<file path="src/rtl/dwram_fetch_queue.sv">
// Fetches a run of double-width pairs from a 1-cycle-latency RAM into a small
// output queue. Optional return-data bypass: DWRAM_FETCH_QUEUE_BYPASS_EN.
module dwram_fetch_queue #(
  parameter  int WIDTH  = 32,
  parameter  int DEPTH  = 256,
  parameter  int QDEPTH = 4,
  localparam int PA     = $clog2(DEPTH) - 1
) (
  input  logic                 clk,
  input  logic                 rst,

  input  logic                 req_valid,
  output logic                 req_ready,
  input  logic [PA-1:0]        req_addr,
  input  logic [PA:0]          req_count,

  output logic                 ram_enb,
  output logic [PA-1:0]        ram_addrb,
  input  logic [2*WIDTH-1:0]   ram_doutb,

  output logic                 out_valid,
  input  logic                 out_ready,
  output logic [2*WIDTH-1:0]   out_data,
  output logic                 out_last,

  input  logic                 flush,
  output logic                 busy
);

  // state | meaning
  // IDLE  | no request active; accepts a new request
  // RUN   | issuing reads while queue credit allows
  typedef enum logic {
    IDLE = 1'b0,
    RUN  = 1'b1
  } state_t;

  localparam int QA = $clog2(QDEPTH);

  state_t              state_q, state_d;
  logic [PA-1:0]       addr_q, addr_d;
  logic [PA:0]         rem_q, rem_d;
  logic                inflight_q;
  logic                inflight_last_q;
  logic [QA:0]         occ_q, occ_d;
  logic [QA-1:0]       wr_ptr_q, rd_ptr_q;
  logic [2*WIDTH-1:0]  mem_data_q [QDEPTH];
  logic                mem_last_q [QDEPTH];

  logic credit;
  logic issue;
  logic hs;
  logic q_valid;
  logic byp_avail;
  logic push;
  logic pop;

  assign credit  = (occ_q + (QA+1)'(inflight_q)) < (QA+1)'(QDEPTH);
  assign issue   = !rst && !flush && (state_q == RUN) && credit;
  assign ram_enb = issue;
  assign ram_addrb = addr_q;

  assign req_ready = !rst && !flush && (state_q == IDLE);
  assign hs        = req_valid && req_ready;

  assign q_valid = (occ_q != '0);
`ifdef DWRAM_FETCH_QUEUE_BYPASS_EN
  assign byp_avail = inflight_q && !q_valid;
`else
  assign byp_avail = 1'b0;
`endif

  assign out_valid = !rst && !flush && (q_valid || byp_avail);
  assign pop       = out_valid && out_ready && q_valid;
  // A bypassed pair that the consumer takes this cycle never enters the queue.
  assign push      = inflight_q && !rst && !flush && !(byp_avail && out_ready);

  always_comb begin
    out_data = '0;
    out_last = 1'b0;
    if (out_valid) begin
      if (q_valid) begin
        out_data = mem_data_q[rd_ptr_q];
        out_last = mem_last_q[rd_ptr_q];
      end else begin
        out_data = ram_doutb;
        out_last = inflight_last_q;
      end
    end
  end

  assign busy = !rst && ((state_q == RUN) || inflight_q || q_valid);

  always_comb begin
    state_d = state_q;
    addr_d  = addr_q;
    rem_d   = rem_q;
    case (state_q)
      IDLE: begin
        if (hs && (req_count != '0)) begin
          state_d = RUN;
          addr_d  = req_addr;
          rem_d   = req_count;
        end
      end
      RUN: begin
        if (issue) begin
          addr_d = addr_q + PA'(1);
          rem_d  = rem_q - (PA+1)'(1);
          if (rem_q == (PA+1)'(1)) state_d = IDLE;
        end
      end
      default: state_d = IDLE;
    endcase
    if (flush) begin
      state_d = IDLE;
      rem_d   = '0;
    end
  end

  always_comb begin
    occ_d = occ_q;
    case ({push, pop})
      2'b10:   occ_d = occ_q + (QA+1)'(1);
      2'b01:   occ_d = occ_q - (QA+1)'(1);
      default: occ_d = occ_q;
    endcase
  end

  always_ff @(posedge clk) begin
    if (rst) begin
      state_q         <= IDLE;
      addr_q          <= '0;
      rem_q           <= '0;
      inflight_q      <= 1'b0;
      inflight_last_q <= 1'b0;
      occ_q           <= '0;
      wr_ptr_q        <= '0;
      rd_ptr_q        <= '0;
    end else begin
      state_q         <= state_d;
      addr_q          <= addr_d;
      rem_q           <= rem_d;
      inflight_q      <= issue;
      inflight_last_q <= issue && (rem_q == (PA+1)'(1));
      if (flush) begin
        occ_q    <= '0;
        wr_ptr_q <= '0;
        rd_ptr_q <= '0;
      end else begin
        occ_q <= occ_d;
        if (push) wr_ptr_q <= wr_ptr_q + QA'(1);
        if (pop)  rd_ptr_q <= rd_ptr_q + QA'(1);
      end
    end
  end

  always_ff @(posedge clk) begin
    if (push) begin
      mem_data_q[wr_ptr_q] <= ram_doutb;
      mem_last_q[wr_ptr_q] <= inflight_last_q;
    end
  end

endmodule
</file>
<file path="config.mk">
export PLATFORM = asap7
export DESIGN_NAME = dwram_fetch_queue
export DESIGN_NICKNAME = d
export VERILOG_FILES = /design/src/rtl/dwram_fetch_queue.sv
export SDC_FILE = /design/constraint.sdc
export NUM_CORES = 1
export LEC_CHECK = 0
export BUFFER_PORTS_ARGS = -buffer_cell BUFx2_ASAP7_75t_R
export CORE_MARGIN = 1
export CORE_UTILIZATION = 48
export CORNER = TC
export CTS_CLUSTER_DIAMETER = 10
export DETAILED_ROUTE_END_ITERATION = 12
export GPL_ROUTABILITY_DRIVEN = 1
export HOLD_SLACK_MARGIN = 8.0
export PLACE_DENSITY = 0.71
export SYNTH_ARGS = -nofsm -noshare
export SYNTH_HDL_FRONTEND = slang
export SYNTH_SLANG_ARGS = --single-unit
</file>
<file path="constraint.sdc">
# times in ps, capacitances in fF
create_clock -name clk -period 770 [get_ports clk]
set_input_delay 38.5 -clock clk [delete_from_list [all_inputs] [get_ports clk]]
set_output_delay 38.5 -clock clk [all_outputs]
set_load 2 [all_outputs]
</file>
# == Word level (Yosys, flattened, before mapping) ==
# Memories as Yosys holds them, arrays and structs flattened. A register that Yosys moved wholly into a read port is not among the register bits.
# Index checks and enable logic that the tools add are counted.
# classes
eq_ne,5
n_mux,21
n_reduce_logical,22
n_lt_le_gt_ge,1
n_bitwise,1
add_sub_neg,7
# ops
operator,n
$mux 64,2
$mux 8,2
$pmux 8 s2,1
$mux 7,2
$pmux 7 s2,1
$logic_and 1x1->1,13
$eq 8x1->1 const B,1
$mux 2,4
$reduce_bool 8->1,1
$sub 8x1->8 const B,1
$add 7x1->7 const B,1
$mux 1,7
$pmux 3 s2,1
$add 2x1->2 const B,2
$ne 2x1->1 const B,2
$add 3x1->3,1
$add 3x1->3 const B,1
$lt 3x3->1 const B,1
$reduce_bool 3->1,1
$sub 3x1->3 const B,1
$eq 2x1->1 const B,1
$eq 2x2->1 const B,1
$logic_not 1->1,2
$logic_or 1x1->1,2
other kinds (5),5
# totals
ff_bits,25
memories,2
elab_cells,67
in_bits,84
output_inout_bits,76
ram_bits,260
# memory_table
name,depth,width,read_ports,rd_clocked_by_memory_dff,write_ports,line,rtl
mem_data_q,4,64,1,1,1,47,logic [2*WIDTH-1:0] mem_data_q [QDEPTH];
mem_last_q,4,1,1,1,1,48,logic mem_last_q [QDEPTH];

# == Depth between registers and ports, before layout ==
# Gate-level depths: netlist of the first run.
# depth
depth_word,7
depth_mapped,9
mapped_depth_nobuf,5

# == Worst setup path before layout of the first run ==
# OpenSTA, ideal clock, no wires.
# synth_timing
path_type,register -> register
startpoint,register occ_q[0]
endpoint,register rem_q[4]
t_required_ps,750.5
period_less_slack_ps,275.8
setup_slack_ps,494.2
arrival_ps,256.3
stages_incl_launch_ff,9
path_cell_list,DFFHQNx1 -> BUFx2 -> OR3x1 -> XNOR2x2 -> AO21x1 -> BUFx3 -> BUFx4f -> AND4x1 -> AO21x1
# synth_between
elab_chain_cells,5
# synth_lines
element,line,rtl
from (decl),45,"logic [QA:0] occ_q, occ_d;"
from (signal assigned),137,occ_q <= '0;
from (signal assigned),147,occ_q <= '0;
from (signal assigned),151,occ_q <= occ_d;
$add 3x1->3,58,assign credit = (occ_q + (QA+1)'(inflight_q)) < (QA+1)'(QDEPTH);
$lt 3x3->1,58,
$logic_and 1x1->1,59,assign issue = !rst && !flush && (state_q == RUN) && credit;
$ne 2x1->1 (no line),n/a,
$reduce_and 2->1 (no line),n/a,
to (signal assigned),143,rem_q <= rem_d;
to (decl),42,"logic [PA:0] rem_q, rem_d;"
# Every way passes these cells.
# A chain may end at the register's enable or synchronous reset.

==> results of run 1 <==
Yosys cell counts (all sizes together):
| library cell | number | area, um^2 |
|---|---|---|
| INV | 155 | 6.78 |
| XOR2 | 1 | 0.160 |
| NOR2 | 269 | 23.6 |
| AO32 | 4 | 0.467 |
| AND5 | 3 | 0.350 |
| AOI211 | 2 | 0.350 |
| OA31 | 1 | 0.219 |
| OR4 | 7 | 0.714 |
| BUF | 120 | 11.3 |
| OR3 | 14 | 1.24 |
| DFFHQN | 287 | 83.7 |
| AO21 | 267 | 23.4 |
| AND4 | 13 | 1.33 |
| OA211 | 138 | 16.1 |
| XNOR2 | 5 | 0.802 |
| AND3 | 10 | 0.875 |
| OA21 | 71 | 7.25 |
| AOI21 | 5 | 0.583 |
| NAND2 | 140 | 12.2 |
| OAI21 | 8 | 0.933 |
| AND2 | 20 | 1.75 |
| OR2 | 7 | 0.612 |
cell families after synthesis:
| family | after synthesis | share of synthesized area [%] |
|---|---|---|
| buffers and inverters | 275 | 9.28 |
| XOR/XNOR | 6 | 0.494 |
| AND/OR/NAND/NOR | 483 | 22.0 |
| flip-flops | 287 | 43.0 |
| AO/OA/AOI/OAI | 496 | 25.3 |
worst max-delay path: cells and delay by family (launching register included):
| kind | cells | cell delay, ps |
|---|---|---|
| buffers and inverters | 2 | 163 |
| DFF | 1 | 159 |
| AOI/OAI and AO/OA | 2 | 121 |
flip-flops by register name, indices dropped and copies added, names as in the netlist, named ones only:
| register | count |
|---|---|
| mem_data_q | 256 |
| rem_q | 8 |
| ram_addrb | 7 |
| mem_last_q | 4 |
| occ_q | 3 |
| rd_ptr_q | 2 |
| wr_ptr_q | 2 |
| inflight_last_q | 1 |
| inflight_q | 1 |
| state_q | 1 |
cell type report:
class                           count  area (um^2)  area share [%]
Clock buffer                       59         8.28            3.60
Inverter                          155         6.79            2.95
Multi-Input combinational cell    985         93.0            40.4
Sequential cell                   287         83.7            36.4
Tap cell                          148         4.32            1.88
Timing Repair Buffer              457         34.0            14.8
path summary, 6_finish.rpt:
kind,depth (start not counted),slack [ps],endpoint
min,5,16,occ_q[2]$_SDFFE_PP0P_
max,4,176,out_data[35]
min reg2reg,2,68,mem_last_q[2]$_DFFE_PP_
max reg2reg,6,299,rem_q[0]$_SDFFE_PP0P_
what timing repair did:
action	CTS	global route
hold buffers	289	0
setup buffers	0	0
hold endpoints to repair	272	0
per-layer routing:
layer / track usage (%) / vias to the layer above / share of wire [%]
M1: - / 5853 / -
M2: 22.0 / 7300 / 43
M5: 2.26 / 0 / 3.1
M6: 0 / 0 / 0
M4: 2.59 / 136 / 8.4
M3: 18.1 / 583 / 46
M7: 0 / - / 0
power groups by stage:
stage | Sequential (mW) | Combinational [mW] | Clock (mW)
after floorplan | 0.535 | 0.114 | 0
after global placement | 0.538 | 0.131 | 0
after global routing | 0.527 | 0.169 | 0.369
final | 0.525 | 0.161 | 0.348
after CTS | 0.525 | 0.160 | 0.353
after detailed placement | 0.538 | 0.131 | 0
==> out/results.ini, run 1 <==
[placed_design]
io_buffers = 159
dpl_cell_area_um2 = 201
gp_congestion = 0.544
place_hpwl_um = 2110
dp_slack_ps = 272
dp.cells = 1743

[synth]
yosys_warnings = 1
syn_area_um2 = 195
syn-num-nets = 1631
yosysSeqAreaShare_pct = 43.0
synth.avg_cell_area_um2 = 0.126
ys_seq_elements = 287
syn_inst = 1547
yosys.cell_types.count = 28

[timing]
slew_viol_final = 0
setup_ws_ps = 176
tightestPinTransition_ps = 257
fin_skew_ps = 5.46
tns_ps = 0
min_period_over_period_pct = 77.2
hold_viol = 0
finalSetupViolCount = 0
fmax_ghz = 1.68
relSlewSlack_pct = 19.7
rsz0062_at_grt = false
fin_crit_ps = 594
timing.hold.ws_ps = 16.0

[cells_and_area]
fillers = 2115
drive_above_1_share_pct = 39.4
final_cell_mix = BUFx2 (461), DFFHQNx1 (285), NOR2x1 (267), AO21x1 (267), INVx1 (154)
layout.nets = 2006
layout.cells.non_filler = 2091
areaGrowthSynthToFinish_pct = 18.1
final_cell_area_um2 = 230
finish.utilization_pct = 57.3
layout_commonest_cell = BUFx2
insertedDiodeCount = 0

[power_and_ir_drop]
p_per_area_mw_per_mm2 = 4490
switchingPower_mw = 0.238
ir_drop_mv = 1.38
combPwrFrac_pct = 15.5
netSwitchingFraction_pct = 23.0
seqPwrFrac_pct = 50.8
p_int_mw = 0.795
pwr-share-clk_pct = 33.7
power.total_mw = 1.03
static-leakage-power_nw = 211

[setup_path]
path_max_fanout = 66
endpoint_kind = primary output
required_ps = 732
critPathMaxStageDelay_ps = 159
critPathArrivalTime_ps = 556
crit_slowest_cell = DFFHQNx2
path_cells = INVx2 -> OA211x2 -> OA21x2 -> BUFx2
crit_type = register to primary output
cp-start-kind = register
worstReg2RegStart = state_q$_SDFF_PP0_

[cts]
clock_latency_ps = 94
cts_resized = 0
numCtsBuffers = 36
cts.sinks = 287
cts-root-buf = BUFx4
tritoncts = built
path_clk_slew_ps = 15
cts-htree-levels = 2
clock_path_buffers = 3

[status]
status = completed

[die]
fp-row-count = 74
io_pins = 160
die_h_um = 22.1
core_area_um2 = 401
start_util_pct = 48.5
die_w_um = 22.1
fp.dieArea_um2 = 490

[detailed_routing]
route.detailed.drc = 0
wl_m4_um = 312
wl_m3_um = 1720
drt-initial-drc-count = 293
m2_length_um = 1590
totalWireLength_um = 3730
first_pass_iters = 4
wire_per_inst_um = 1.78
avgViaCountPerCell = 6.63
drt.antenna.violating_nets = 0
vias = 13900

[grt]
grt_overflow_total = 0
grt_pass1_vias = 13200
grt_max_degree = 131
grt_pass1_wl_um = 6050
grt.total_usage_pct = 9.20

[flow_run]
cap_violations = 0

[min_path]
hp-start = out_ready
min_path_type = primary input to register

(Power assumes the default switching activity.)
==> run 2: changes to the inputs <==
- PLACE_DENSITY: 0.71 -> 0.74
- clock period: 770 -> 523 ps (I/O delays scaled with it)
==> out/results.ini, run 2 (same netlist as run 1, synthesis figures left out) <==
[setup_path]
required_ps = 497  ; was 732 ps
critPathArrivalTime_ps = 414  ; was 556 ps
cp-start-kind = register  ; unchanged
path_max_fanout = 52  ; was 66
crit_type = register to primary output  ; unchanged
endpoint_kind = primary output  ; unchanged

[detailed_routing]
drt.antenna.violating_nets = 0  ; unchanged
vias = 14400  ; was 13.9k
avgViaCountPerCell = 6.62  ; was 6.63
route.detailed.drc = 0  ; unchanged
totalWireLength_um = 3780  ; was 3730 um
first_pass_iters = 4  ; unchanged
wire_per_inst_um = 1.74  ; was 1.78 um
drt-initial-drc-count = 258  ; was 293

[placed_design]
dp.cells = 1754  ; was 1743
io_buffers = 159  ; unchanged
gp_congestion = 0.544  ; about the same
dpl_cell_area_um2 = 202  ; was 201 um^2
place_hpwl_um = 2100  ; was 2110 um
dp_slack_ps = 150  ; was 272 ps

[timing]
slew_viol_final = 0  ; unchanged
finalSetupViolCount = 0  ; unchanged
hold_viol = 0  ; unchanged
setup_ws_ps = 82.9  ; was 176 ps
min_period_over_period_pct = 84.1
tightestPinTransition_ps = 227  ; was 257 ps
fin_crit_ps = 440
relSlewSlack_pct = 28.9  ; was 19.7%
tns_ps = 0  ; unchanged
fin_skew_ps = 4.78  ; was 5.46 ps
rsz0062_at_grt = false  ; unchanged
fmax_ghz = 2.27

[cts]
numCtsBuffers = 37  ; was 36
clock_path_buffers = 3  ; unchanged
cts.sinks = 287  ; unchanged
path_clk_slew_ps = 14  ; was 15 ps
cts-htree-levels = 2  ; unchanged
clock_latency_ps = 92  ; was 94 ps
cts-root-buf = BUFx4  ; unchanged
tritoncts = built  ; unchanged
cts_resized = 0  ; unchanged

[grt]
grt_overflow_total = 0  ; unchanged
grt_max_degree = 69  ; was 131
grt_pass1_vias = 13800  ; was 13.2k
grt.total_usage_pct = 9.26  ; was 9.20%
grt_pass1_wl_um = 6130  ; was 6050 um

[flow_run]
cap_violations = 0  ; unchanged

[power_and_ir_drop]
p_per_area_mw_per_mm2 = 6490  ; was 4490 mW/mm^2
power.total_mw = 1.54  ; was 1.03 mW
ir_drop_mv = 1.98  ; was 1.38 mV
static-leakage-power_nw = 221  ; was 211 nW

[die]
die_h_um = 22.1  ; unchanged
die_w_um = 22.1  ; unchanged
fp-row-count = 74  ; unchanged
io_pins = 160  ; unchanged
core_area_um2 = 401  ; unchanged
fp.dieArea_um2 = 490  ; unchanged
start_util_pct = 48.5  ; unchanged

[cells_and_area]
insertedDiodeCount = 0  ; unchanged
fillers = 2009  ; was 2115
final_cell_area_um2 = 237  ; was 230 um^2
areaGrowthSynthToFinish_pct = 21.8  ; was 18.1%
layout.nets = 2095  ; was 2006
drive_above_1_share_pct = 42.0  ; was 39.4%
layout_commonest_cell = BUFx2  ; unchanged
final_cell_mix = BUFx2 (537), DFFHQNx1 (285), NOR2x1 (267), AO21x1 (267), INVx1 (154)  ; was BUFx2 (461), DFFHQNx1 (285), NOR2x1 (267), AO21x1 (267), INVx1 (154)
largest_reg_flops = 256  ; unchanged
layout.cells.non_filler = 2180  ; was 2091
regMostFlops = mem_data_q  ; unchanged

[status]
status = completed  ; unchanged

[min_path]
min_path_type = primary input to register  ; unchanged

[run 2: cell count changes in the layout (fill, tap and decap cells not counted)]
cell / before / now
BUFx10: 4 / 5
BUFx4f: 7 / 8
BUFx2: 461 / 537
BUFx6f: 5 / 10
BUFx3: 2 / 8
[run 2: path summary, 6_finish.rpt]
| check | slack (ps) | cells after the start | startpoint | end |
|---|---|---|---|---|
| max | 83 | 5 | register | out_data[42] |
| min | 16 | 5 | req_count[1] | rem_q[1]$_SDFFE_PP0P_ |
| max reg2reg | 154 | 6 | inflight_q$_SDFF_PP0_ | ram_addrb[5]$_SDFFE_PP0P_ |
| min reg2reg | 68 | 2 | mem_last_q[2]$_DFFE_PP_ | mem_last_q[2]$_DFFE_PP_ |
[run 2: worst max-delay path: stages (launching register included)]
cell,delay [ps]
DFFHQNx3,136
BUFx6f,63
NAND2x1,14
OA211x2,37
OA21x2,25
BUFx2,22
[run 2: per-stage QoR]
stage	hold slack (ps)	util, %
2_1_floorplan	34.3	-
3_3_place_gp	54.8	50.3
3_5_place_dp	55.7	50.3
4_1_cts	8.06	59.0
5_1_grt	8.51	59.1
6_report	16.2	59.1
[run 2: timing repair]
action / CTS / global route
hold buffers: 363 / 3
endpoints found under the hold margin: 276 / 9
setup buffers: 0 / 0
[run 2: where the power goes]
group          switching (mW)  total, mW  leakage (nW)  internal (mW)
registers              0.0448      0.772          63.6          0.727
clock network           0.225      0.523          11.1          0.297
logic                  0.0818      0.244           146          0.162
total                   0.352       1.54           221           1.19
[run 2: metal layers]
layer | routed length, um | share of wire, % | up-vias | global-route usage, %
M5 | 128 | 3.4 | 0 | 2.33
M7 | 0 | 0 | - | 0
M2 | 1500 | 40 | 7598 | 20.9
M3 | 1840 | 49 | 667 | 19.4
M1 | - | - | 6031 | -
M4 | 319 | 8.4 | 139 | 2.39
M6 | 0 | 0 | 0 | 0
[run 2: cell type report]
class / instances / area, um^2 / area share [%]
multi-input cells: 985 / 93.0 / 39.2
well taps: 148 / 4.32 / 1.82
flip-flops and latches: 287 / 83.7 / 35.3
clock buffers: 60 / 8.53 / 3.60
repair buffers: 545 / 40.8 / 17.2
inverters: 155 / 6.79 / 2.86
==> run 3: changes to the inputs <==
- ABC_AREA: default -> 1
- PLACE_DENSITY: 0.74 -> 0.71
- clock period: 523 -> 451 ps (I/O delays scaled with it)
==> out/results.ini, run 3 <==
[die]
core_area_um2 = 390  ; was 401 um^2
start_util_pct = 48.5  ; about the same
fp.dieArea_um2 = 477  ; was 490 um^2
fp-row-count = 73  ; was 74
die_h_um = 21.8  ; was 22.1 um
die_w_um = 21.8  ; was 22.1 um
io_pins = 160  ; unchanged

[power_and_ir_drop]
p_per_area_mw_per_mm2 = 7260  ; was 6490 mW/mm^2
ir_drop_mv = 2.30  ; was 1.98 mV
static-leakage-power_nw = 227  ; was 221 nW

[synth]
synth-compound-area-share_pct = 32.5  ; was 25.3%
syn_area_um2 = 189  ; was 195 um^2
yosys.cell_types.count = 26  ; was 28
syn_inst = 1433  ; was 1547
yosysSeqAreaShare_pct = 44.3  ; was 43.0%
synth_xor_xnor_area_share_pct = 0.595  ; was 0.494%
synth-simple-area-share_pct = 16.6  ; was 22.0%
synth_comb_area_leader = compound AO/OA/AOI/OAI gates  ; unchanged
synth-main-ff-cell = DFFHQNx1  ; unchanged
synth_adder_area_share_pct = 0  ; unchanged
syn-num-nets = 1517  ; was 1631
yosys-top-cells-count = AO21x1 (397), DFFHQNx1 (287), NOR2x1 (158), NAND2x1 (150), OA21x2 (138)  ; was DFFHQNx1 (287), AO21x1 (267), NOR2x1 (267), INVx1 (155), NAND2x1 (140)
ys_seq_elements = 287  ; unchanged
netlist.area_leader.share_pct = 44.3  ; was 43.0%
synth_largest_area_cell = DFFHQNx1  ; unchanged
synth_area_leaders = DFFHQNx1 (44%), AO21x1 (18%), OA21x2 (7.5%)  ; was DFFHQNx1 (43%), AO21x1 (12%), NOR2x1 (12%)
synthMostInstantiatedCell = AO21x1  ; was DFFHQNx1
synth.avg_cell_area_um2 = 0.132  ; was 0.126 um^2
yosys_warnings = 1  ; unchanged
postSynth.asyncResetShare_pct = 0  ; unchanged

[cts]
cts_setup_buffers = 0  ; unchanged
hold_buffers = 342  ; was 363
clock_latency_ps = 94  ; was 92 ps
cts-root-buf = BUFx4  ; unchanged
numCtsBuffers = 36  ; was 37
cts-htree-levels = 2  ; unchanged
tritoncts = built  ; unchanged
path_clk_slew_ps = 15  ; was 14 ps
cts.sinks = 287  ; unchanged
cts_resized = 0  ; unchanged
clock_path_buffers = 3  ; unchanged

[grt]
grt_overflow_total = 0  ; unchanged
grt_pass1_vias = 13700  ; was 13.8k
grt_pass1_wl_um = 6480  ; was 6130 um
grt.total_usage_pct = 10.0  ; was 9.26%
grt_max_degree = 131  ; was 69

[timing]
fin_skew_ps = 6.36  ; was 4.78 ps
hold_viol = 0  ; unchanged
tightestPinTransition_ps = 199  ; was 227 ps
fmax_ghz = 2.39
finalSetupViolCount = 0  ; unchanged
fin_crit_ps = 419
slew_viol_final = 0  ; unchanged
setup_ws_ps = 32.4  ; was 82.9 ps
relSlewSlack_pct = 37.9  ; was 28.9%
rsz0062_at_grt = false  ; unchanged
tns_ps = 0  ; unchanged
min_period_over_period_pct = 92.8

[setup_path]
critPathArrivalTime_ps = 396  ; was 414 ps
reg2reg_depth = 7  ; was 6
crit-reg2reg-capture = mem_data_q[1][36]$_DFFE_PP_  ; was ram_addrb[5]$_SDFFE_PP0P_
endpoint_kind = primary output  ; unchanged
worstReg2RegStart = inflight_q$_SDFF_PP0_  ; unchanged
path_max_fanout = 32  ; was 52
cp-start-kind = primary input  ; was register
required_ps = 428  ; was 497 ps
crit_type = primary input to primary output  ; was register to primary output
r2r_slack_ps = 104  ; was 154 ps

[cells_and_area]
layout_commonest_cell = BUFx2  ; unchanged
final_cell_mix = BUFx2 (550), AO21x1 (397), DFFHQNx1 (285)  ; was BUFx2 (537), DFFHQNx1 (285), NOR2x1 (267), AO21x1 (267), INVx1 (154)
drive_above_1_share_pct = 40.5  ; was 42.0%
layout.nets = 1992  ; was 2095
areaGrowthSynthToFinish_pct = 23.0  ; was 21.8%
insertedDiodeCount = 0  ; unchanged
largest_reg_flops = 256  ; unchanged
regMostFlops = mem_data_q  ; unchanged

[detailed_routing]
first_pass_iters = 4  ; unchanged
m2_length_um = 1570  ; was 1500 um
vias = 14300  ; was 14.4k
route.detailed.drc = 0  ; unchanged
totalWireLength_um = 3990  ; was 3780 um
wire_per_inst_um = 1.92  ; was 1.74 um
avgViaCountPerCell = 6.90  ; was 6.62
wl_m3_um = 1970  ; was 1840 um
drt-initial-drc-count = 205  ; was 258
drt.antenna.violating_nets = 0  ; unchanged
wl_m4_um = 331  ; was 319 um

[min_path]
min_path_type = primary input to register  ; unchanged
min_to = rem_q[2]$_SDFFE_PP0P_  ; was rem_q[1]$_SDFFE_PP0P_
hold_depth = 6  ; was 5
hp-start = req_count[2]  ; was req_count[1]

[flow_run]
cap_violations = 0  ; unchanged

[placed_design]
io_buffers = 159  ; unchanged
dp_slack_ps = 123  ; was 150 ps
place_hpwl_um = 2150  ; was 2100 um
gp_congestion = 0.536  ; was 0.544

[status]
status = completed  ; unchanged

-- run 3: cell types whose count changed in the layout (fill, tap and decap cells not counted), moves of 7 or more --
cell / delta
OA21x2: +67
NAND2x1: +10
OAI21x1: +15
OR3x1: -9
AOI21x1: +77
NOR2x1: -109
OR4x1: -7
OA211x2: -138
BUFx2: +13
AO21x1: +130
AND4x1: -12
INVx1: -124
-- run 3: how the worst max path moves through the flow --
stage	startpoint	to	slack, ps
after floorplan	occ_q[0]$_SDFFE_PP0P_	ram_addrb[2]$_SDFFE_PP0P_	173
after global placement	rst	out_data[37]	129
after detailed placement	occ_q[0]$_SDFFE_PP0P_	rem_q[0]$_SDFFE_PP0P_	123
after CTS	register	out_data[39]	33
after global routing	occ_q[2]$_SDFFE_PP0P_	out_data[36]	14
final	rst	out_data[36]	32
-- run 3: where the power goes --
| part | switching (mW) | internal, mW |
|---|---|---|
| Combinational | 0.0986 | 0.167 |
| Clock | 0.255 | 0.308 |
| Sequential | 0.0299 | 0.827 |
| Total | 0.383 | 1.30 |
-- run 3: area by class of cell --
type	count	area, um^2
clock buffer	58	7.73
fill	1943	157
inverter	34	1.56
multi-input combinational	999	93.9
sequential	287	83.7
tap	146	4.26
timing repair buffer	550	41.1
-- run 3: worst max-delay path: stages --
cell and delay (ps):
BUFx2 15, BUFx2 18, BUFx2 18, BUFx2 18, BUFx2 17, BUFx2 26
NOR2x2 44, OAI21x1 70, BUFx6f 51, AOI21x1 32, BUFx2 29
-- run 3: metal layers --
layer / global-route usage (%) / part of all wire (%) / vias up
M3: 20.9 / 49 / 697
M7: 0 / 0 / -
M6: 0 / 0 / 0
M5: 2.32 / 3.2 / 0
M1: - / - / 5785
M2: 23.1 / 39 / 7687
M4: 2.48 / 8.3 / 150
-- run 3: kinds of logic (layout without fill, tap and decap cells) --
logic type                after synthesis  in the layout
AOI/OAI and AO/OA                     642            642
and+or+nand+nor                       350            350
DFF                                   287            287
buffers and inverters                 147            642
xor gates and xnor gates                7              7
-- run 3: metrics by stage --
| stage | utilization [%] | power (mW) | hold WS, ps | instance area, um^2 | std cells |
|---|---|---|---|---|---|
| 2_1_floorplan | - | 1.05 | 17.3 | 189 | 1433 |
| 3_3_place_gp | 50.7 | 1.08 | 42.4 | 197 | 1644 |
| 3_5_place_dp | 50.7 | 1.08 | 43.4 | 197 | 1644 |
| 4_1_cts | 59.1 | 1.69 | -28.6 | 230 | 2044 |
| 5_1_grt | 59.6 | 1.73 | 9.06 | 232 | 2074 |
| 6_report | 59.6 | 1.69 | 11.5 | 232 | 2074 |
